This design was run with modified .lib files in place of the original ASAP7 PDK's. Gate delays, capacitances and power were changed (see the excerpt below), so these are not the results of the original ASAP7. The PDK's .lef, .gds and wire RC files are unchanged.

$ cat config.mk
export PLATFORM = asap7
export DESIGN_NAME = loc_stack
export DESIGN_NICKNAME = d
export VERILOG_FILES = /design/src/rtl/loc_stack.sv
export SDC_FILE = /design/constraint.sdc
export NUM_CORES = 1
export LEC_CHECK = 0
export BC_NLDM_LIB_FILES = /design/modified/asap7sc7p5t_AO_RVT_FF_nldm_211120.lib /design/modified/asap7sc7p5t_INVBUF_RVT_FF_nldm_220122.lib /design/modified/asap7sc7p5t_OA_RVT_FF_nldm_211120.lib /design/modified/asap7sc7p5t_SIMPLE_RVT_FF_nldm_211120.lib /design/modified/asap7sc7p5t_SEQ_RVT_FF_nldm_220123.lib
export BUFFER_PORTS_ARGS = -buffer_cell BUFx2_ASAP7_75t_R
export CAP_MARGIN = 15
export CORE_ASPECT_RATIO = 1.75
export CORE_UTILIZATION = 68
export CORNER = BC
export CTS_BUF_LIST = BUFx8_ASAP7_75t_R BUFx16f_ASAP7_75t_R
export DETAILED_ROUTE_END_ITERATION = 12
export PLACE_DENSITY_LB_ADDON = 0.08
export SLEW_MARGIN = 10
export SYNTH_ARGS = -nofsm -noshare
export SYNTH_HDL_FRONTEND = slang
export SYNTH_SLANG_ARGS = --single-unit
$ cat constraint.sdc
# times in ps, capacitances in fF
create_clock -name clk -period 560 [get_ports clk]
set_clock_uncertainty 10 [all_clocks]
set_input_delay 140 -clock clk [delete_from_list [all_inputs] [get_ports clk]]
set_output_delay 140 -clock clk [all_outputs]
set_load 10 [all_outputs]
$ cat src/rtl/loc_stack.sv
// loc_stack: a stack of locations that is built with push/pop and then
// read back bottom-first.
// Optional feature: define STACK_FULL_FLAG_EN to add the 'full' output port.
module loc_stack #(
  parameter int WIDTH = 8,
  parameter int DEPTH = 64
) (
  input  logic             clk,
  input  logic             rst,
  input  logic [WIDTH-1:0] locIn,
  input  logic             push,
  input  logic             pop,
  input  logic             done,
  output logic [WIDTH-1:0] locOut,
  output logic             empStck
`ifdef STACK_FULL_FLAG_EN
  ,
  output logic             full
`endif
);

  localparam int          AW       = (DEPTH > 1) ? $clog2(DEPTH) : 1;
  localparam logic [AW:0] FULL_CNT = (AW+1)'(DEPTH);
  localparam logic [AW:0] ONE      = (AW+1)'(1);

  typedef enum logic {BUILD = 1'b0, READOUT = 1'b1} mode_t;

  mode_t            r_mode, w_mode_nxt;
  logic [AW:0]      r_sp, r_rp, w_sp_nxt, w_rp_nxt;
  logic [WIDTH-1:0] r_mem [DEPTH];

  logic [AW:0]      w_sp_m1;
  logic             w_sp_empty, w_sp_full;
  logic             w_wr_en;
  logic [AW-1:0]    w_wr_addr, w_rd_addr;
  logic             w_rd_ok;

  assign w_sp_m1    = r_sp - ONE;
  assign w_sp_empty = (r_sp == '0);
  assign w_sp_full  = (r_sp == FULL_CNT);

  // Next-state: done wins over push/pop; build edits the top, readout walks rp upward.
  always_comb begin
    w_mode_nxt = r_mode;
    w_sp_nxt   = r_sp;
    w_rp_nxt   = r_rp;
    w_wr_en    = 1'b0;
    w_wr_addr  = r_sp[AW-1:0];
    if (done) begin
      w_mode_nxt = READOUT;
      w_rp_nxt   = '0;
    end else if (r_mode == BUILD) begin
      if (push && pop && !w_sp_empty) begin
        // replace the top entry in place
        w_wr_en   = 1'b1;
        w_wr_addr = w_sp_m1[AW-1:0];
      end else if (push && !w_sp_full) begin
        w_wr_en  = 1'b1;
        w_sp_nxt = r_sp + ONE;
      end else if (!push && pop && !w_sp_empty) begin
        w_sp_nxt = w_sp_m1;
      end
    end else if (pop && (r_rp != r_sp)) begin
      w_rp_nxt = r_rp + ONE;
    end
  end

  // Control state: pointers and mode, cleared asynchronously.
  always_ff @(posedge clk or posedge rst) begin
    if (rst) begin
      r_mode <= BUILD;
      r_sp   <= '0;
      r_rp   <= '0;
    end else begin
      r_mode <= w_mode_nxt;
      r_sp   <= w_sp_nxt;
      r_rp   <= w_rp_nxt;
    end
  end

  // Storage: never cleared; writes are held off while reset is asserted.
  always_ff @(posedge clk) begin
    if (w_wr_en && !rst) r_mem[w_wr_addr] <= locIn;
  end

  // Outputs depend on registered state only, never on the request inputs.
  always_comb begin
    w_rd_addr = (r_mode == BUILD) ? w_sp_m1[AW-1:0] : r_rp[AW-1:0];
    w_rd_ok   = (r_mode == BUILD) ? !w_sp_empty : (r_rp < r_sp);
    locOut    = w_rd_ok ? r_mem[w_rd_addr] : '0;
    empStck   = (r_mode == BUILD) ? w_sp_empty : (r_rp == r_sp);
  end

`ifdef STACK_FULL_FLAG_EN
  assign full = w_sp_full;
`endif

endmodule

$ cat asap7_excerpts/config.mk
# Some lines of asap7/config.mk
# A value set with ?= is a default, which the design's own settings replace.
export DONT_USE_CELLS          = *x1p*_ASAP7* *xp*_ASAP7*
export DONT_USE_CELLS          += SDF* ICG*
export PLACE_DENSITY ?= 0.60
export MIN_ROUTING_LAYER       ?= M2
export MIN_CLK_ROUTING_LAYER   ?= M4
export MAX_ROUTING_LAYER       ?= M7
$ cat asap7_excerpts/tech.lef
# Some lines of asap7/lef/asap7_tech_1x_201209.lef
LAYER M2
  TYPE ROUTING ;
  DIRECTION HORIZONTAL ;
  WIDTH 0.018 ;
  PITCH 0.045 0.036 ;
END M2
LAYER M3
  TYPE ROUTING ;
  DIRECTION VERTICAL ;
  PITCH 0.036 ;
  WIDTH 0.018 ;
END M3
LAYER M4
  TYPE ROUTING ;
  DIRECTION HORIZONTAL ;
  PITCH 0.048 ;
  WIDTH 0.024 ;
END M4
LAYER M5
  TYPE ROUTING ;
  DIRECTION VERTICAL ;
  PITCH 0.048 ;
  WIDTH 0.024 ;
END M5
LAYER M6
  TYPE ROUTING ;
  DIRECTION HORIZONTAL ;
  PITCH 0.064 ;
  WIDTH 0.032 ;
END M6
LAYER M7
  TYPE ROUTING ;
  DIRECTION VERTICAL ;
  PITCH 0.064 ;
  WIDTH 0.032 ;
  TYPE ROUTING ;
  DIRECTION VERTICAL ;
END M7
# Some lines of asap7/lef/asap7sc7p5t_28_R_1x_220121a.lef
SITE asap7sc7p5t
  CLASS CORE ;
  SIZE 0.054 BY 0.270 ;
END asap7sc7p5t
$ cat asap7_excerpts/setRC.tcl
# Some lines of asap7/setRC.tcl
# kohm/um and fF/um, for estimates until the routed wires are extracted.
set_layer_rc -layer M2 -resistance 4.62311E-02 -capacitance 1.84542E-01
set_layer_rc -layer M3 -resistance 3.63251E-02 -capacitance 1.53955E-01
set_layer_rc -layer M4 -resistance 2.03083E-02 -capacitance 1.89434E-01
set_layer_rc -layer M5 -resistance 1.93005E-02 -capacitance 1.71593E-01
set_layer_rc -layer M6 -resistance 1.18619E-02 -capacitance 1.76146E-01
set_layer_rc -layer M7 -resistance 1.25311E-02 -capacitance 1.47030E-01
set_wire_rc -signal -resistance 3.23151E-02 -capacitance 1.73323E-01
set_wire_rc -clock -resistance 5.13971E-02 -capacitance 1.44549E-01
$ cat asap7_excerpts/modified/cells.lib
/* modified .lib: these are not the original PDK's values */
/* An excerpt, not the whole library; the values are the modified ones that the flow read. Cells:
   for some kinds of gate, the type with the most instances after synthesis of the first run. It
   also covers part of the worst setup path after synthesis of the first run. Some of that path's
   arcs have their delay table, with only the index points near the path's slews and loads. Of an
   arc's conditions, only those that set its delay on the path are kept. Further tables are
   examples, with their first few index points only. Units and nominal conditions, the same in each
   file, are given once. Other cells, attributes and tables are omitted. */
/* /design/modified/asap7sc7p5t_AO_RVT_FF_nldm_211120.lib (modified) */
library (asap7sc7p5t_AO_RVT_FF_nldm_211120) {
  delay_model : table_lookup;
  capacitive_load_unit (1,ff);
  leakage_power_unit : "1pW";
  time_unit : "1ps";
  voltage_unit : "1V";
  nom_voltage : 0.77;
  lu_table_template (delay_template_7x7_x1) {
    variable_1 : input_net_transition;
    variable_2 : total_output_net_capacitance;
  }
  power_lut_template (power_template_7x7_x1) {
    variable_1 : input_transition_time;
    variable_2 : total_output_net_capacitance;
  }
  cell (AO21x1_ASAP7_75t_R) {
    area : 0.08748;
    leakage_power () {
      value : 35.2665;
    }
    pin (Y) {
      direction : output;
      function : "(A1 * A2) + (B)";
      internal_power () {
        related_pin : "B";
        when : "(!A1 * !A2)";
        rise_power (power_template_7x7_x1) {
          index_1 ("5, 10, 20");
          index_2 ("0.72, 1.44");
          values ( \
            "0.102142, 0.106947", \
            "0.0972372, 0.101191", \
            "0.0943656, 0.0979498" \
          );
        }
      }
    }
    pin (A1) {
      direction : input;
      capacitance : 0.533207;
      rise_capacitance : 0.533207;
      fall_capacitance : 0.525973;
    }
    pin (A2) {
      direction : input;
      capacitance : 0.545389;
      rise_capacitance : 0.545389;
      fall_capacitance : 0.545241;
    }
    pin (B) {
      direction : input;
      capacitance : 0.545638;
      rise_capacitance : 0.539063;
      fall_capacitance : 0.545638;
    }
  }
  cell (AO32x1_ASAP7_75t_R) {
    area : 0.11664;
    pin (Y) {
      direction : output;
      function : "(A1 * A2 * A3) + (B1 * B2)";
      timing () {
        related_pin : "A3";
        timing_sense : positive_unate;
        timing_type : combinational;
        when : "(A1 * A2 * !B1 * !B2)";
        cell_rise (delay_template_7x7_x1) {
          index_1 ("5, 10");
          index_2 ("0.72, 1.44");
          values ( \
            "16.7693, 19.2444", \
            "17.4807, 19.9594" \
          );
        }
      }
    }
    pin (A1) {
      direction : input;
      capacitance : 0.478102;
      rise_capacitance : 0.473888;
      fall_capacitance : 0.478102;
    }
    pin (A2) {
      direction : input;
      capacitance : 0.403974;
      rise_capacitance : 0.403974;
      fall_capacitance : 0.401094;
    }
    pin (A3) {
      direction : input;
      capacitance : 0.445005;
      rise_capacitance : 0.445005;
      fall_capacitance : 0.441896;
    }
    pin (B1) {
      direction : input;
      capacitance : 0.417882;
      rise_capacitance : 0.417237;
      fall_capacitance : 0.417882;
    }
    pin (B2) {
      direction : input;
      capacitance : 0.381057;
      rise_capacitance : 0.381057;
      fall_capacitance : 0.376641;
    }
  }
}
/* /design/modified/asap7sc7p5t_INVBUF_RVT_FF_nldm_220122.lib (modified) */
library (asap7sc7p5t_INVBUF_RVT_FF_nldm_211120) {
  lu_table_template (delay_template_7x7_x1) {
    variable_1 : input_net_transition;
    variable_2 : total_output_net_capacitance;
  }
  cell (BUFx2_ASAP7_75t_R) {
    area : 0.0729;
    leakage_power () {
      value : 32.1821;
    }
    pin (Y) {
      direction : output;
      function : "A";
      timing () {
        related_pin : "A";
        timing_sense : positive_unate;
        timing_type : combinational;
        cell_rise (delay_template_7x7_x1) {
          index_1 ("10, 20");
          index_2 ("5.76, 11.52, 23.04");
          values ( \
            "15.5891, 21.4081, 32.8461", \
            "17.62, 23.4382, 34.8843" \
          );
        }
      }
    }
    pin (A) {
      direction : input;
      capacitance : 0.669369;
      rise_capacitance : 0.669369;
      fall_capacitance : 0.668979;
    }
  }
  cell (INVx1_ASAP7_75t_R) {
    area : 0.04374;
    leakage_power () {
      value : 19.8959;
    }
    pin (Y) {
      direction : output;
      function : "!A";
      timing () {
        related_pin : "A";
        timing_sense : negative_unate;
        timing_type : combinational;
        cell_rise (delay_template_7x7_x1) {
          index_1 ("5, 10");
          index_2 ("0.72, 1.44");
          values ( \
            "3.91253, 5.40021", \
            "5.02593, 6.66703" \
          );
        }
      }
    }
    pin (A) {
      direction : input;
      capacitance : 0.717902;
      rise_capacitance : 0.717862;
      fall_capacitance : 0.717902;
    }
  }
}
/* /design/modified/asap7sc7p5t_OA_RVT_FF_nldm_211120.lib (modified) */
library (asap7sc7p5t_OA_RVT_FF_nldm_211120) {
  lu_table_template (delay_template_7x7_x1) {
    variable_1 : input_net_transition;
    variable_2 : total_output_net_capacitance;
  }
  cell (OA211x2_ASAP7_75t_R) {
    area : 0.11664;
    leakage_power () {
      value : 58.2311;
    }
    pin (Y) {
      direction : output;
      function : "(A1 * B * C) + (A2 * B * C)";
      timing () {
        related_pin : "C";
        timing_sense : positive_unate;
        timing_type : combinational;
        when : "(A1 * A2 * B)";
        cell_fall (delay_template_7x7_x1) {
          index_1 ("5, 10, 20");
          index_2 ("1.44, 2.88");
          values ( \
            "24.9722, 27.6443", \
            "26.377, 29.0612", \
            "29.3952, 32.084" \
          );
        }
      }
    }
    pin (A1) {
      direction : input;
      capacitance : 0.524931;
      rise_capacitance : 0.52054;
      fall_capacitance : 0.524931;
    }
    pin (A2) {
      direction : input;
      capacitance : 0.553306;
      rise_capacitance : 0.552965;
      fall_capacitance : 0.553306;
    }
    pin (B) {
      direction : input;
      capacitance : 0.423906;
      rise_capacitance : 0.423906;
      fall_capacitance : 0.417382;
    }
    pin (C) {
      direction : input;
      capacitance : 0.433843;
      rise_capacitance : 0.433843;
      fall_capacitance : 0.425968;
    }
  }
}
/* /design/modified/asap7sc7p5t_SIMPLE_RVT_FF_nldm_211120.lib (modified) */
library (asap7sc7p5t_SIMPLE_RVT_FF_nldm_250407) {
  lu_table_template (delay_template_7x7) {
    variable_1 : input_net_transition;
    variable_2 : total_output_net_capacitance;
  }
  power_lut_template (power_template_7x7) {
    variable_1 : input_transition_time;
    variable_2 : total_output_net_capacitance;
  }
  cell (AND2x2_ASAP7_75t_R) {
    area : 0.08748;
    pin (Y) {
      direction : output;
      function : "(A * B)";
      timing () {
        related_pin : "A";
        timing_sense : positive_unate;
        timing_type : combinational;
        cell_fall (delay_template_7x7) {
          index_1 ("10, 20");
          index_2 ("1.44, 2.88");
          values ( \
            "19.1282, 21.7455", \
            "22.9862, 25.6048" \
          );
        }
      }
    }
    pin (A) {
      direction : input;
      capacitance : 0.689943;
      rise_capacitance : 0.689943;
      fall_capacitance : 0.676168;
    }
    pin (B) {
      direction : input;
      capacitance : 0.703953;
      rise_capacitance : 0.70289;
      fall_capacitance : 0.703953;
    }
  }
  cell (AND3x1_ASAP7_75t_R) {
    area : 0.08748;
    cell_leakage_power : 36.7549;
    leakage_power () {
      value : 36.7549;
    }
    pin (Y) {
      direction : output;
      function : "(A * B * C)";
    }
    pin (A) {
      direction : input;
      capacitance : 0.797053;
      rise_capacitance : 0.795955;
      fall_capacitance : 0.797053;
    }
    pin (B) {
      direction : input;
      capacitance : 0.747185;
      rise_capacitance : 0.747185;
      fall_capacitance : 0.733557;
    }
    pin (C) {
      direction : input;
      capacitance : 0.787409;
      rise_capacitance : 0.787409;
      fall_capacitance : 0.772843;
    }
  }
  cell (MAJx2_ASAP7_75t_R) {
    area : 0.13122;
    cell_leakage_power : 82.0775;
    leakage_power () {
      value : 82.0775;
    }
    pin (Y) {
      direction : output;
      function : "(A * B) + (A * C) + (B * C)";
      timing () {
        related_pin : "A";
        timing_sense : positive_unate;
        timing_type : combinational;
        cell_rise (delay_template_7x7) {
          index_1 ("5, 10, 20");
          index_2 ("1.44, 2.88");
          values ( \
            "12.8943, 14.8892", \
            "14.0149, 16.0068", \
            "16.2318, 18.2177" \
          );
        }
      }
    }
    pin (A) {
      direction : input;
      capacitance : 0.673291;
      rise_capacitance : 0.673291;
      fall_capacitance : 0.672979;
    }
    pin (B) {
      direction : input;
      capacitance : 1.27571;
      rise_capacitance : 1.26444;
      fall_capacitance : 1.27571;
    }
    pin (C) {
      direction : input;
      capacitance : 1.0986;
      rise_capacitance : 1.096;
      fall_capacitance : 1.0986;
    }
  }
  cell (NAND2x1_ASAP7_75t_R) {
    area : 0.08748;
    cell_leakage_power : 25.558;
    leakage_power () {
      value : 25.558;
    }
    pin (Y) {
      direction : output;
      function : "(!A) + (!B)";
      timing () {
        related_pin : "A";
        timing_sense : negative_unate;
        timing_type : combinational;
        cell_rise (delay_template_7x7) {
          index_1 ("5, 10");
          index_2 ("0.72, 1.44");
          values ( \
            "5.19581, 6.53732", \
            "6.29397, 7.64349" \
          );
        }
      }
    }
    pin (A) {
      direction : input;
      capacitance : 1.28399;
      rise_capacitance : 1.28399;
      fall_capacitance : 1.24392;
    }
    pin (B) {
      direction : input;
      capacitance : 1.28585;
      rise_capacitance : 1.28394;
      fall_capacitance : 1.28585;
    }
  }
  cell (NOR2x1_ASAP7_75t_R) {
    area : 0.08748;
    cell_leakage_power : 25.2301;
    leakage_power () {
      value : 25.2301;
    }
    pin (Y) {
      direction : output;
      function : "(!A * !B)";
      timing () {
        related_pin : "A";
        timing_sense : negative_unate;
        timing_type : combinational;
        cell_rise (delay_template_7x7) {
          index_1 ("5, 10, 20");
          index_2 ("0.72, 1.44, 2.88");
          values ( \
            "5.07968, 6.49394, 9.26006", \
            "5.9921, 7.4515, 10.2315", \
            "7.16759, 8.9076, 11.9966" \
          );
        }
      }
      internal_power () {
        related_pin : "B";
        rise_power (power_template_7x7) {
          index_1 ("5, 10");
          index_2 ("0.72, 1.44");
          values ( \
            "0.524499, 0.536621", \
            "0.511023, 0.521075" \
          );
        }
      }
    }
    pin (A) {
      direction : input;
      capacitance : 1.14391;
      rise_capacitance : 1.10539;
      fall_capacitance : 1.14391;
    }
    pin (B) {
      direction : input;
      capacitance : 1.1594;
      rise_capacitance : 1.1594;
      fall_capacitance : 1.15734;
    }
  }
  cell (OR2x2_ASAP7_75t_R) {
    area : 0.08748;
    cell_leakage_power : 71.5553;
    leakage_power () {
      value : 71.5553;
    }
    pin (Y) {
      direction : output;
      function : "(A) + (B)";
      timing () {
        related_pin : "A";
        timing_sense : positive_unate;
        timing_type : combinational;
        cell_rise (delay_template_7x7) {
          index_1 ("5, 10, 20");
          index_2 ("1.44, 2.88");
          values ( \
            "13.141, 15.3079", \
            "14.5768, 16.7381", \
            "17.283, 19.4442" \
          );
        }
      }
    }
    pin (A) {
      direction : input;
      capacitance : 0.700425;
      rise_capacitance : 0.685043;
      fall_capacitance : 0.700425;
    }
    pin (B) {
      direction : input;
      capacitance : 0.697891;
      rise_capacitance : 0.697891;
      fall_capacitance : 0.697195;
    }
  }
  cell (TIEHIx1_ASAP7_75t_R) {
    area : 0.04374;
    cell_leakage_power : 0.536205;
    leakage_power () {
      value : 0.536205;
    }
    pin (H) {
      direction : output;
      function : "1";
    }
  }
  cell (XNOR2x2_ASAP7_75t_R) {
    area : 0.16038;
    cell_leakage_power : 66.377;
    leakage_power () {
      value : 66.377;
    }
    pin (Y) {
      direction : output;
      function : "(A * B) + (!A * !B)";
      timing () {
        related_pin : "B";
        timing_sense : negative_unate;
        timing_type : combinational;
        when : "!A";
        cell_fall (delay_template_7x7) {
          index_1 ("10, 20, 40");
          index_2 ("1.44, 2.88");
          values ( \
            "21.1233, 23.2468", \
            "22.6897, 24.8143", \
            "24.8569, 26.9619" \
          );
        }
      }
    }
    pin (A) {
      direction : input;
      capacitance : 1.16882;
      rise_capacitance : 1.1619;
      fall_capacitance : 1.16882;
    }
    pin (B) {
      direction : input;
      capacitance : 1.09549;
      rise_capacitance : 1.09549;
      fall_capacitance : 0.991674;
    }
  }
}
/* /design/modified/asap7sc7p5t_SEQ_RVT_FF_nldm_220123.lib (modified) */
library (asap7sc7p5t_SEQ_RVT_FF_nldm_220123) {
  lu_table_template (delay_template_7x7) {
    variable_1 : input_net_transition;
    variable_2 : total_output_net_capacitance;
  }
  power_lut_template (passive_power_template_7x1) {
    variable_1 : input_transition_time;
  }
  cell (DFFASRHQNx1_ASAP7_75t_R) {
    area : 0.37908;
    pin (QN) {
      direction : output;
      function : "IQN";
      timing () {
        related_pin : "CLK";
        timing_sense : non_unate;
        timing_type : rising_edge;
        cell_rise (delay_template_7x7) {
          index_1 ("5, 10");
          index_2 ("0.72, 1.44");
          values ( \
            "24.383, 26.714", \
            "25.3829, 27.7207" \
          );
        }
      }
    }
    pin (CLK) {
      direction : input;
      capacitance : 0.598751;
      rise_capacitance : 0.598751;
      fall_capacitance : 0.59852;
    }
    pin (D) {
      direction : input;
      capacitance : 0.741881;
      rise_capacitance : 0.741881;
      fall_capacitance : 0.738408;
    }
    pin (RESETN) {
      direction : input;
      capacitance : 0.955462;
      rise_capacitance : 0.955462;
      fall_capacitance : 0.952361;
    }
    pin (SETN) {
      direction : input;
      capacitance : 1.38571;
      rise_capacitance : 1.38291;
      fall_capacitance : 1.38571;
    }
    ff (IQN,IQNN) {
      clear : "!SETN";
      clocked_on : "CLK";
      next_state : "!D";
      preset : "!RESETN";
    }
  }
  cell (DFFHQNx1_ASAP7_75t_R) {
    area : 0.2916;
    leakage_power () {
      value : 88.9118;
    }
    pin (QN) {
      direction : output;
      function : "IQN";
    }
    pin (CLK) {
      direction : input;
      capacitance : 0.621192;
      rise_capacitance : 0.615764;
      fall_capacitance : 0.621192;
      internal_power () {
        when : "(!D * !QN)";
        fall_power (passive_power_template_7x1) {
          index_1 ("5, 10, 20");
          values ( \
            "0.656944, 0.651641, 0.646922" \
          );
        }
      }
    }
    pin (D) {
      direction : input;
      capacitance : 0.739406;
      rise_capacitance : 0.739406;
      fall_capacitance : 0.736915;
    }
    ff (IQN,IQNN) {
      clocked_on : "CLK";
      next_state : "!D";
    }
  }
}
Results with the modified .lib:
# Word level (Yosys, flattened, before mapping)
# Memory sizes are Yosys's and may differ from the RTL's.
# Cells that the tools add are included.
[word_totals]
wordCells = 49
inputBits = 13
ramBits = 512
out_inout_bits = 9
memories = 1
regBits = 15
[memory_table]
columns = ["memory", "depth", "width", "rd", "rd_ports_with_merged_regs", "write_ports", "line", "rtl"]
rows = [
  ["r_mem", 64, 8, 1, 0, 1, "30", "logic [WIDTH-1:0] r_mem [DEPTH];"],
]
[classes]
reduce_logical = 17
n_eq_ne = 3
bitwise_logic = 3
add_sub_neg = 3
magnitude_cmp = 1
n_mux = 18
[ops]
columns = ["op", "count"]
rows = [
  ["7-bit two-way mux", 5],
  ["6-bit two-way mux", 4],
  ["7-bit by 1-bit adder with 7-bit output (second input constant)", 2],
  ["1-bit two-way mux", 8],
  ["8-bit two-way mux", 1],
  ["7-bit == test", 1],
  ["7-bit == test (second input constant)", 1],
  ["1-bit logical AND", 7],
  ["7-bit logical NOT", 1],
  ["7-bit less-than comparator", 1],
  ["7-bit inequality test", 1],
  ["7-bit by 1-bit subtractor with 7-bit output (second input constant)", 1],
  ["2-bit nonzero test", 3],
  ["1-bit logical NOT", 4],
  ["4-bit AND reduction", 1],
  ["1-bit inverter", 3],
  ["2-bit AND reduction", 1],
]

# Longest topological paths before layout
# Gate-level depths: netlist of the first run.
[logic_depth]
ltp_word = 10
ltp_mapped = 12
depth_no_buf = 8

# Worst setup path before layout of the first run
# Ideal clock, no wire load.
[synth_timing]
path_type = "flip-flop to output port"
from = "register r_sp[2]"
to = "output locOut[4]"
n_path_buf = 3
path_slack_ps = 161.9
required_time_ps = 410.0
stages_incl_launch_ff = 12
arrival_ps = 248.1
cell_sequence = "DFFASRHQNx1 -> BUFx2 -> AND3x1 -> XNOR2x2 -> AO21x1 -> BUFx2 -> AND2x2 -> BUFx2 -> OA211x2 -> NOR2x1 -> AO32x1 -> AO22x1"
[synth_via]
elab_chain_cells = 4
[synth_rtl]
columns = ["item", "line", "rtl"]
rows = [
  ["start: declaration", "29", "logic [AW:0] r_sp, r_rp, w_sp_nxt, w_rp_nxt;"],
  ["start signal: assignment", "76", "r_sp <= w_sp_nxt;"],
  ["7-bit by 1-bit subtractor with 7-bit output / 7-bit logical NOT (equally long branches)", "38, 39", ""],
  ["6-bit two-way mux / 1-bit logical NOT (equally long branches)", "88, 89", ""],
  ["memory 64 x 8 bit / 1-bit two-way mux (equally long branches)", "--", ""],
  ["8-bit two-way mux (*)", "90", "locOut = w_rd_ok ? r_mem[w_rd_addr] : '0;"],
  ["end: declaration", "14", "output logic [WIDTH-1:0] locOut,"],
]
# Every way passes the cells marked *; elsewhere a longest branch is shown, timed or not.

# Final worst setup path of the first run
[layout_timing]
from = "register r_sp[0]"
to = "output locOut[7]"
# Same word-level chain as after synthesis.

# Cells and area after synthesis of the first run, for the excerpt's cell types
[synth_cell_usage]
columns = ["lib_cell", "count", "area_um2"]
rows = [
  ["AO21x1", 634, 55.462],
  ["NOR2x1", 521, 45.577],
  ["DFFHQNx1", 512, 149.299],
  ["BUFx2", 213, 15.528],
  ["AND3x1", 164, 14.347],
  ["OA211x2", 144, 16.796],
  ["OR2x2", 77, 6.736],
  ["AND2x2", 27, 2.362],
  ["NAND2x1", 22, 1.925],
  ["INVx1", 21, 0.919],
  ["XNOR2x2", 16, 2.566],
  ["DFFASRHQNx1", 15, 5.686],
  ["AO32x1", 11, 1.283],
  ["MAJx2", 1, 0.131],
  ["TIEHIx1", 1, 0.044],
  ["other types (31)", 543, 67.389],
  ["total", 2922, 386.049],
]

# Worst setup path after synthesis of the first run, arc by arc
# Ideal clock, no wire load.
[synth_path_start]
path_type = "flip-flop to output port"
launch_clk_at_ps = 0.0
[synth_arcs]
columns = ["lib_cell", "arc", "edges", "input_transition_ps", "fanout", "output_load_fF", "arc_delay_ps", "t_out_ps"]
rows = [
  ["DFFASRHQNx1", "CLK -> QN", "rise -> rise", 0.0, 2, 1.42, 25.6, 25.6],
  ["BUFx2", "A -> Y", "rise -> rise", 12.1, 10, 7.81, 18.1, 43.7],
  ["AND3x1", "C -> Y", "rise -> rise", 19.5, 3, 3.02, 30.6, 74.3],
  ["XNOR2x2", "B -> Y", "rise -> fall", 25.8, 2, 1.48, 23.4, 97.7],
  ["AO21x1", "A2 -> Y", "fall -> fall", 7.2, 1, 0.67, 13.7, 111.4],
  ["BUFx2", "A -> Y", "fall -> fall", 6.9, 7, 5.65, 14.9, 126.3],
  ["AND2x2", "A -> Y", "fall -> fall", 12.8, 2, 1.34, 20.0, 146.3],
  ["BUFx2", "A -> Y", "fall -> fall", 8.3, 10, 4.48, 14.1, 160.4],
  ["OA211x2", "C -> Y", "fall -> fall", 10.7, 1, 1.14, 26.0, 186.5],
  ["NOR2x1", "A -> Y", "fall -> rise", 9.7, 1, 0.44, 5.4, 191.8],
  ["AO32x1", "A3 -> Y", "rise -> rise", 5.5, 1, 0.38, 15.7, 207.5],
  ["AO22x1", "B1 -> Y", "rise -> rise", 7.9, 1, 10.00, 40.6, 248.1],
]
[synth_path_end]
arrival_ps = 248.1
required_time_ps = 410.0
path_slack_ps = 161.9

Results with the modified .lib:
==> impl_results.md, run 1 <==
* Run status: complete, no violations
* Largest net degree at the start of global routing at 70
* Fin crit share at about 97%
* Clock input transition at the sequential cells of the worst setup and hold paths at 17 ps
* Time the final worst path needs with I/O delays and setup at 545 ps
* Total inserted antenna cells at 0
* Worst Setup Start Kind: flop
* Fraction of the yosys area taken by sequential cells at 40.1%
* Routed vias at 26800
* Minimum hold slack at 15.4 ps
* Top FF cell, synth: DFFHQNx1
* Total clock buffers created by CTS at 23
* Final setup violation count at 0
* Width of the chip at about 20 µm
* Post-CTS Hold Buffers at 0
* Highest fanout seen on the critical path at 69
* Post-synth cell types at between 40 and 50
* Wire length on M2 at ~2.9 mm
* Cell with the biggest individual delay on the critical path: DFFASRHQNx1
* Area of the core at 563 µm²
* Crit Path Category: reg2out
* YS warnings at 1
* Series of cell instances along the critical path: BUFx6f -> NAND2x2 -> BUFx6f -> AND3x1 -> AO221x1 -> OA211x2 -> OA21x2 -> OAI22x1 -> AO22x1 -> BUFx2
* Initial Util at between 60% and 70%
* Number of global-route vias before repair at 23800
* Overall die area at 671 µm²
* Routability Congestion at a little over 0.6
* Leakage power of the design at 139 nW
* Number of violations reported at the end of detailed-routing iteration 0 at ~750
* Drt total wl at 9.31 mm
* Arrival time reported for the critical path endpoint at 395 ps
* Total M3 wirelength after detailed routing at 5.05 mm
* Post-CTS Setup Inserts at 0
* Unrepaired setup endpoints after global routing: no
* Post-detail-place hpwl at 5.99 mm
* Worst hold path class: reg2reg
* Number of routed nets with antenna violations at 0
* Layout filler cell count at 2837
* Share of layout cells above drive strength 1 at about 22%
* Slowest cell delay on critical path at between 60 and 70 ps
* Max IR drop VDD at around 3.2 mV
* Root buffer cell: BUFx8
* Cell count after synthesis at 2922
* Total overflow reported by the global router at 0
* Number of nets in the finished design at around 2800
* Count of pins on the block boundary at 22
* Critical path data required time at 410 ps
* Cell occurring most often along the worst timing path: BUFx6f
* Slew at the pin closest to its max-slew limit at 190 ps
* Layout area overhead at -0.162%
* Routed length on M4 at roughly 1 mm
* DIE HEIGHT at 33.5 µm
* Maximum operating frequency at between 1500 and 2000 MHz
* Power Dens Cells at 6480 nW/µm²
* Mean Syn Cell Area at 0.132 µm²
* Flip-flop and latch count after synthesis at 527
* # port buffers at 21
* Clock tree from TritonCTS: built
* Endpoint kind of the worst setup timing path: output pin
* Area of the mapped netlist at 386 µm²
* Final Hold Fails at 0
* Floorplan row count at 116
* H-tree level count at 1
* Worst-case headroom to the max-slew limit at 40.5%
* Buffer depth of the longest clock path at 3
* Max Cap Viol at 0
* Number of gates resized after cts at 0
* Number of optimization iterations in the first detailed-route pass at 4
* Global-route wire length before repair at between 10 and 15 mm
* Average routed wire per standard cell at 3.11 µm
* Summed negative setup slack over all endpoints at 0 ps
* Number of clock sinks at ~530
* DRC violation count after routing at 0
* Post-synthesis async set-or-reset flop share at 2.85%
* Final count of pins violating max slew at 0
* Insertion delay to the later sink of the worst-skew pair at slightly below 60 ps
* Gr usage total at 16.2%
* Vias per cell at 8.98
flip-flops by register name, indices dropped and copies added (netlist names):
| name | flops |
|---|---|
| r_mode | 1 |
| r_mem | 512 |
| r_sp | 7 |
| r_rp | 7 |
cell usage in the layout (no fill, tap or decap), types with 3 or more instances in the layout:
cell type / instances
AO21x1: 633
NOR2x1: 521
DFFHQNx1: 512
AND3x1: 164
OA211x2: 144
OA21x2: 97
OR2x2: 77
AO221x1: 71
AND2x4: 66
OR3x1: 43
OAI22x1: 40
BUFx3: 39
AO21x2: 33
INVx1: 27
AND2x2: 27
OA22x2: 23
BUFx16f: 23
OAI21x1: 22
BUFx2: 21
NAND2x1: 20
XNOR2x2: 16
DFFASRHQNx1: 15
TIEHIx1: 15
AO22x1: 11
OR4x1: 11
AO32x1: 11
AOI22x1: 9
AOI21x1: 7
AOI211x1: 7
OA31x2: 7
BUFx6f: 6
XOR2x2: 4
INVx2: 4
NOR2x2: 4
OR5x1: 3
OR4x2: 3
BUFx8: 3
INVx4: 3
synthesized netlist by cell type (23+ instances only):
library cell	number	area (µm²)
AND2x2	27	2.36
AND2x4	66	9.62
AND3x1	164	14.3
AO21x1	634	55.5
AO21x2	32	3.27
AO221x1	71	10.4
BUFx2	213	15.5
BUFx3	45	3.94
DFFHQNx1	512	149
NOR2x1	521	45.6
OA211x2	144	16.8
OA21x2	97	9.90
OA22x2	23	3.35
OAI22x1	40	5.83
OR2x2	77	6.74
OR3x1	43	3.76
layout make-up:
| cell class | instances | area [µm²] | area share [%] |
|---|---|---|---|
| Tap cell | 232 | 6.77 | 1.76 |
| Timing Repair Buffer | 66 | 5.82 | 1.51 |
| Tie cell | 15 | 0.656 | 0.170 |
| Inverter | 22 | 0.977 | 0.253 |
| Multi-Input combinational cell | 2087 | 207 | 53.7 |
| Clock buffer | 26 | 7.90 | 2.05 |
| Sequential cell | 527 | 155 | 40.2 |
| Clock inverter | 16 | 1.31 | 0.340 |
worst max-delay path: cells and delay by family (launching register included):
| family | cells | cell delay, ps |
|---|---|---|
| and+or+nand+nor | 2 | 50 |
| DFF | 1 | 61 |
| buffers and inverters | 3 | 56 |
| AOI/OAI and AO/OA | 5 | 99 |
through the flow:
stage / std cells / worst slack [ps] / power, mW / utilization [%] / instance area [µm²]
3_3_place_gp: 2949 / 93.1 / 1.59 / 66.8 / 376
5_1_grt: 2991 / 15.6 / 2.53 / 68.4 / 385
4_1_cts: 2991 / 26.0 / 2.49 / 68.4 / 385
2_1_floorplan: 2936 / 162 / 1.55 / - / 387
3_5_place_dp: 2949 / 91.1 / 1.59 / 66.8 / 376
6_report: 2991 / 15.3 / 2.50 / 68.4 / 385
kinds of logic (layout without fill, tap and decap cells):
family	after synthesis	in the layout	synth area share, %
buffers and inverters	307	130	6.25
other	1	15	0.0113
xor gates and xnor gates	20	20	0.831
adders and majority gates	1	1	0.0340
DFF	527	527	40.1
and+or+nand+nor	946	946	22.6
AOI/OAI and AO/OA	1120	1120	30.1
routing by layer:
layer  vias up  global-route usage, %  part of all wire [%]
M6           2                      0                 0.021
M3        1933                   38.0                    54
M2       14800                   33.2                    31
M5           5                   4.33                   4.0
M1        9886                      -                     -
M7           -                 0.0915                 0.054
M4         239                   2.44                    11
report_power, final:
part           total, mW  switching, mW  internal, mW
combinational      0.283          0.173         0.110
clock              0.953          0.561         0.392
sequential          1.26        0.00306          1.26
final timing paths:
kind,to,start,slack [ps],cells past startpoint
min in group asynchronous,r_rp[2],rst,95,2
max reg2reg,r_mem[25][1],r_mode,193,9
max in group asynchronous,r_sp[0],rst,425,2
min reg2reg,r_mem[35][3],r_mem[35][3],15,1
max,locOut[7],r_sp[0],15,10
min,r_mem[35][3],r_mem[35][3],15,1
Power figures use the tool's default switching activity.
==> inputs of run 2 (changes only) <==
- CORE_ASPECT_RATIO: 1.75 -> 0.9
Results with the modified .lib:
==> run 2 against run 1 <==
  * First-iteration DRC count shrank 3.1%
  * Non-clock buffer count is 6 lower
  * Via count grew 1.0%
==> impl_results.md, run 2 (synthesis results as in run 1) <==
* Number of routed nets with antenna violations at 0 (unchanged)
* Leakage power of the design at 139 nW (about the same)
* Critical register-to-register path startpoint: r_sp[0]
* Maximum operating frequency at 1790 MHz (-2.6%)
* Global-route wire length before repair at 13.4 mm (-1.8%)
* H-tree level count at 1 (unchanged)
* Number of global-route vias before repair at 23500 (-1.3%)
* Average routed wire per standard cell at 3.10 µm (-0.35%)
* Highest fanout seen on the critical path at 48 (-30%)
* Sequential Power Share at 49.6% (-0.9 points)
* Number of flip-flops under the largest register name at 512 (unchanged)
* Critical path data required time at 410 ps (about the same)
* Slowest cell delay on critical path at 63 ps (+2 ps)
* Internal Dissipation at 1.79 mW (+1.8%)
* Post-CTS Setup Inserts at 0 (unchanged)
* Post-detail-place hpwl at 5.58 mm (-6.8%)
* Leading cell types in the layout, fill and taps excluded: AO21x1 (633), NOR2x1 (521), DFFHQNx1 (512), AND3x1 (164), OA211x2 (144)
* Routability Congestion at 0.601 (-1.9%)
* Sw Share at 29.5% (-0.048 points)
* Vias per cell at 9.29 (+3.5%)
* Width of the chip at 27.1 µm (+36%)
* Number of gates resized after cts at 0 (unchanged)
* Endpoint kind of the worst setup timing path: output pin
* Power Dens Cells at 6620 nW/µm² (+2.2%)
* Registers with the most flip-flops: r_mem (512), r_rp (7), r_sp (7)
* Worst-case headroom to the max-slew limit at 38.2% (-2.3 points)
* Minimum hold slack at 15.4 ps (-0.00930 ps)
* Insertion delay to the later sink of the worst-skew pair at 59 ps (about the same)
* Final count of pins violating max slew at 0 (unchanged)
* Combinational share of power at 11.1% (-0.3 points)
* Crit Path Category: reg2out
* Floorplan row count at 83 (-28%)
* # port buffers at 21 (unchanged)
* DRC violation count after routing at 0 (unchanged)
* Drt total wl at 9.06 mm (-2.7%)
* Gr usage total at 15.7% (-0.47 points)
* Post-CTS Hold Buffers at 0 (unchanged)
* Area of the core at 562 µm² (-0.30%)
* Final setup violation count at 0 (unchanged)
* Routed vias at 27100 (+1.0%)
* Max IR drop VDD at 4.25 mV (+31%)
* Total overflow reported by the global router at 0 (unchanged)
* Slew at the pin closest to its max-slew limit at 198 ps (+7.39 ps)
* Largest net degree at the start of global routing at 75 (+7.1%)
* Max Cap Viol at 0 (unchanged)
* Post-placement cell count at 2877 (-2.4%)
* Time the final worst path needs with I/O delays and setup at 560 ps (+14.8 ps)
* Relative contribution of the clock network to total power at 39.3% (+1.1 points)
* Number of violations reported at the end of detailed-routing iteration 0 at 730 (-3.1%)
* Count of pins on the block boundary at 22 (unchanged)
* Run status: complete, no violations
* Worst hold path class: reg2reg
* Number of clock sinks at 527 (unchanged)
* Fin crit share at 99.9% (+2.6 points)
* Initial Util at 68.8% (+0.21 points)
* Share of layout cells above drive strength 1 at 22.3% (+0.032 points)
* Clock input transition at the sequential cells of the worst setup and hold paths at 14 ps (-3 ps)
* Root buffer cell: BUFx8
* Summed negative setup slack over all endpoints at 0 ps (unchanged)
* Total clock buffers created by CTS at 25 (+8.7%)
* Arrival time reported for the critical path endpoint at 410 ps (+15 ps)
* Clock tree from TritonCTS: built
* Final Hold Fails at 0 (unchanged)
* Timing startpoint of the critical path: r_sp[0]
* Number of optimization iterations in the first detailed-route pass at 4 (unchanged)
* Number of nets in the finished design at 2751 (-0.15%)
* Most frequent standard cell in the layout excluding fill and tap cells: AO21x1
* Total inserted antenna cells at 0 (unchanged)
* Layout area overhead at -0.631%
* Overall die area at 667 µm² (-0.54%)
* Register with the most flip-flops: r_mem
* Cell with the biggest individual delay on the critical path: DFFASRHQNx1
* Switching component of the power at 0.749 mW (+1.5%)
* Non-filler instance count after layout at 2921 (-2.3%)
* Unrepaired setup endpoints after global routing: no
* Series of cell instances along the critical path: INVx1 -> AND2x2 -> AOI22x1 -> BUFx3 -> AND3x1 -> OA211x2 -> AO221x1 -> OAI22x1 -> AO22x1 -> BUFx2
* Start point of the worst min-delay path: r_mem[35][3]
* DIE HEIGHT at 24.6 µm (-27%)
* Worst Setup Start Kind: flop
* Buffer depth of the longest clock path at 3 (unchanged)
-- run 2: cell count changes in the layout (fill, tap and decap cells not counted) --
cell          before  now
BUFx3             39   35
INVx1             27   23
INVx3              1    4
INVx4              3    6
BUFx16f           23   25
BUFx6f             6    4
CKINVDCx6p67       0    1
CKINVDCx8          1    0
INVx5              1    0
INVx6              1    0
-- run 2: area by class of cell --
class                           count  area, µm²
Clock buffer                       28       8.54
Clock inverter                     16       1.43
Fill cell                        2839        178
Inverter                           22      0.977
Multi-Input combinational cell   2087        207
Sequential cell                   527        155
Tap cell                          166       4.84
Tie cell                           15      0.656
Timing Repair Buffer               60       5.18
-- run 2: worst max-delay path, delay by kind of cell, from the launching register on --
kind | cells | cell delay [ps]
flip-flops | 1 | 63
AND/OR/NAND/NOR | 2 | 72
buffers and inverters | 3 | 90
AO/OA/AOI/OAI | 5 | 88
-- run 2: power by group through the flow --
stage / sequential, mW / combinational (mW) / clock, mW
after floorplan: 1.30 / 0.243 / 0
after global placement: 1.30 / 0.275 / 0
after detailed placement: 1.30 / 0.277 / 0
after CTS: 1.26 / 0.277 / 0.996
after global routing: 1.26 / 0.289 / 1.03
final: 1.26 / 0.282 / 0.998
-- run 2: worst paths after layout --
check                                to  slack (ps)  cells past startpoint
hold / removal             r_mem[35][3]          15                      1
setup reg to reg           r_mem[36][4]         197                      8
max in group asynchronous       r_rp[2]         426                      2
hold reg to reg            r_mem[35][3]          15                      1
min in group asynchronous       r_sp[6]          95                      2
setup / recovery              locOut[3]         0.5                     10
-- run 2: metal layers --
| metal | GRT usage (%) | up-vias | share of wire [%] | routed length (µm) |
|---|---|---|---|---|
| M1 | - | 9878 | - | - |
| M2 | 37.7 | 15000 | 35 | 3150 |
| M3 | 32.9 | 2142 | 49 | 4480 |
| M4 | 3.65 | 150 | 13 | 1220 |
| M5 | 2.37 | 0 | 2.3 | 212 |
| M6 | 0 | 0 | 0 | 0 |
| M7 | 0 | - | 0 | 0 |
-- run 2: per-stage QoR --
step	worst slack (ps)	cell area (µm²)	utilization [%]	total power, mW
4_1_cts	23.4	384	68.3	2.53
2_1_floorplan	162	387	-	1.55
3_3_place_gp	92.3	374	66.5	1.58
5_1_grt	6.04	384	68.3	2.57
6_report	0.492	384	68.3	2.54
3_5_place_dp	87.5	374	66.5	1.58
==> inputs of run 3 (changes only) <==
- clock period: 560 -> 664 ps (I/O delays scaled with it)
Results with the modified .lib:
==> run 3 against run 2 <==
  * Die area unchanged
  * First-iteration DRC count rose by 4.8%
  * Sequential share of layout area about the same
  * Wire length rose by 0.62%
  * Largest power group unchanged
==> impl_results.md, run 3 (synthesis results as in run 1) <==
* Run status: complete, no violations
* Crit Path Category: reg2out
* Worst-case headroom to the max-slew limit at 46.5% (+8.3 points)
* Critical path data required time at 488 ps (+78 ps)
* Max IR drop VDD at 3.97 mV (-6.7%)
* Highest fanout seen on the critical path at 38 (-21%)
* Arrival time reported for the critical path endpoint at 436 ps (+27 ps)
* Initial Util at 68.8% (unchanged)
* Floorplan row count at 83 (unchanged)
* Total clock buffers created by CTS at 26 (+4.0%)
* Buffer depth of the longest clock path at 3 (unchanged)
* Post-CTS Hold Buffers at 0 (unchanged)
* Non-filler instance count after layout at 2916 (-0.17%)
* Cell with the biggest individual delay on the critical path: INVx1
* Final setup violation count at 0 (unchanged)
* Post-CTS Setup Inserts at 0 (unchanged)
* Post-placement cell count at 2870 (-0.24%)
* Number of routed nets with antenna violations at 0 (unchanged)
* Worst Setup Start Kind: flop
* Overall die area at 667 µm² (unchanged)
* DRC violation count after routing at 0 (unchanged)
* Worst reg2reg setup slack at 298 ps (+101 ps)
* Total overflow reported by the global router at 0 (unchanged)
* Number of global-route vias before repair at 23500 (-0.10%)
* Worst hold path class: reg2reg
* Width of the chip at 27.1 µm (unchanged)
* Count of pins on the block boundary at 22 (unchanged)
* Routability Congestion at 0.597 (-0.62%)
* Slowest cell delay on critical path at 76 ps (+13 ps)
* Critical register-to-register path startpoint: r_mode
* Drt total wl at 9.11 mm (+0.62%)
* Gate family responsible for the most delay along the worst path: compound AO/OA/AOI/OAI gates
* Number of clock sinks at 527 (unchanged)
* Number of flip-flops under the largest register name at 512 (unchanged)
* Register with the most flip-flops: r_mem
* Final count of pins violating max slew at 0 (unchanged)
* Clock tree from TritonCTS: built
* Time the final worst path needs with I/O delays and setup at 612 ps
* DIE HEIGHT at 24.6 µm (unchanged)
* Final Hold Fails at 0 (unchanged)
* Number of optimization iterations in the first detailed-route pass at 6 (+2)
* Area of the core at 562 µm² (unchanged)
* Number of gates resized after cts at 0 (unchanged)
* Leading cell types in the layout, fill and taps excluded: AO21x1 (633), NOR2x1 (521), DFFHQNx1 (512), AND3x1 (164), OA211x2 (144)
* Minimum hold slack at 14.6 ps (-0.864 ps)
* Post-detail-place hpwl at 5.51 mm (-1.2%)
* Number of nets in the finished design at 2745 (-0.22%)
* Root buffer cell: BUFx8
* Number of cell instances on the worst register-to-register path at 9 (+1)
* Number of violations reported at the end of detailed-routing iteration 0 at 765 (+4.8%)
* # port buffers at 21 (unchanged)
* Routed vias at 27100 (-0.055%)
* Global-route wire length before repair at 13.5 mm (+0.57%)
* DP Area at 373 µm² (-0.12%)
* Clock input transition at the sequential cells of the worst setup and hold paths at 14 ps (about the same)
* Largest net degree at the start of global routing at 99 (+32%)
* CP Buf/Inv Count at 3 (unchanged)
* Vias per cell at 9.30 (+0.12%)
* Design area at 383 µm² (-0.11%)
* FF-to-FF End: r_mem[49][1]
* H-tree level count at 1 (unchanged)
* Registers with the most flip-flops: r_mem (512), r_rp (7), r_sp (7)
* Average routed wire per standard cell at 3.13 µm (+0.79%)
* Unrepaired setup endpoints after global routing: no
* Final design utilization at 68.2% (-0.073 points)
* Total inserted antenna cells at 0 (unchanged)
* Maximum operating frequency at 1630 MHz
* Leakage power of the design at 138 nW (-0.13%)
* Slew at the pin closest to its max-slew limit at 171 ps (-26.5 ps)
* Insertion delay to the later sink of the worst-skew pair at 60 ps (about the same)
* Layout area overhead at -0.736%
* Number of logic stages on the critical path including buffering at 9 (-1)
* Most frequent standard cell in the layout excluding fill and tap cells: AO21x1
* Worst Setup EP: locOut[7]
* Gr usage total at 15.9% (+0.13 points)
* Fin crit share at between 90% and 100%
* Power Dens Cells at 5590 nW/µm² (-15%)
* Timing startpoint of the critical path: r_sp[1]
* Max Cap Viol at 0 (unchanged)
* Summed negative setup slack over all endpoints at 0 ps (unchanged)
* Share of layout cells above drive strength 1 at 22.1% (-0.18 points)
* Series of cell instances along the critical path: INVx1 -> AOI22x1 -> BUFx3 -> AO21x1 -> OA211x2 -> AO221x1 -> OAI22x1 -> AO22x1 -> BUFx2
* Endpoint kind of the worst setup timing path: output pin
## run 3: per-layer routing
metal,global-route usage (%),wire (µm),vias to the layer above
M7,0,0,-
M1,-,-,9867
M5,2.70,236,6
M4,2.66,1160,155
M6,0,10,0
M3,33.2,4510,2183
M2,38.6,3200,14900
## run 3: per-stage QoR
step | total power [mW] | setup WS [ps]
global placement | 1.33 | 130
finish | 2.14 | 51.8
detailed placement | 1.33 | 129
floorplan | 1.31 | 240
CTS | 2.14 | 60.7
global route | 2.17 | 48.7
## run 3: where the power goes
group	switching, mW	internal (mW)	leakage, nW
Sequential	0.00220	1.06	38.3
Combinational	0.144	0.0925	96.4
Clock	0.495	0.348	3.76
## run 3: final cells by class
cell class | instances | area [µm²]
Sequential cell | 527 | 155
Tap cell | 166 | 4.84
Fill cell | 2816 | 178
Inverter | 22 | 0.977
Clock inverter | 19 | 1.78
Tie cell | 15 | 0.656
Multi-Input combinational cell | 2087 | 207
Timing Repair Buffer | 53 | 4.74
Clock buffer | 27 | 8.22
## run 3: worst reg2reg max path, stage delays in order (launching register included)
cell and delay, ps:
DFFASRHQNx1 53, INVx1 19, BUFx3 31, OR3x1 42, NOR2x1 13, OR3x1 16
AOI211x1 80, AND2x4 62, NOR2x1 16, AO21x1 12
## run 3: worst min path at each step
stage / start / slack [ps] / end / depth (start not counted)
floorplan: r_mem[35][3] / 14 / r_mem[35][3] / 1
global placement: r_mem[35][3] / 14 / r_mem[35][3] / 1
detailed placement: r_mem[35][3] / 14 / r_mem[35][3] / 1
CTS: r_mem[35][3] / 14 / r_mem[35][3] / 1
global route: r_mem[35][3] / 15 / r_mem[35][3] / 1
finish: r_mem[35][3] / 15 / r_mem[35][3] / 1
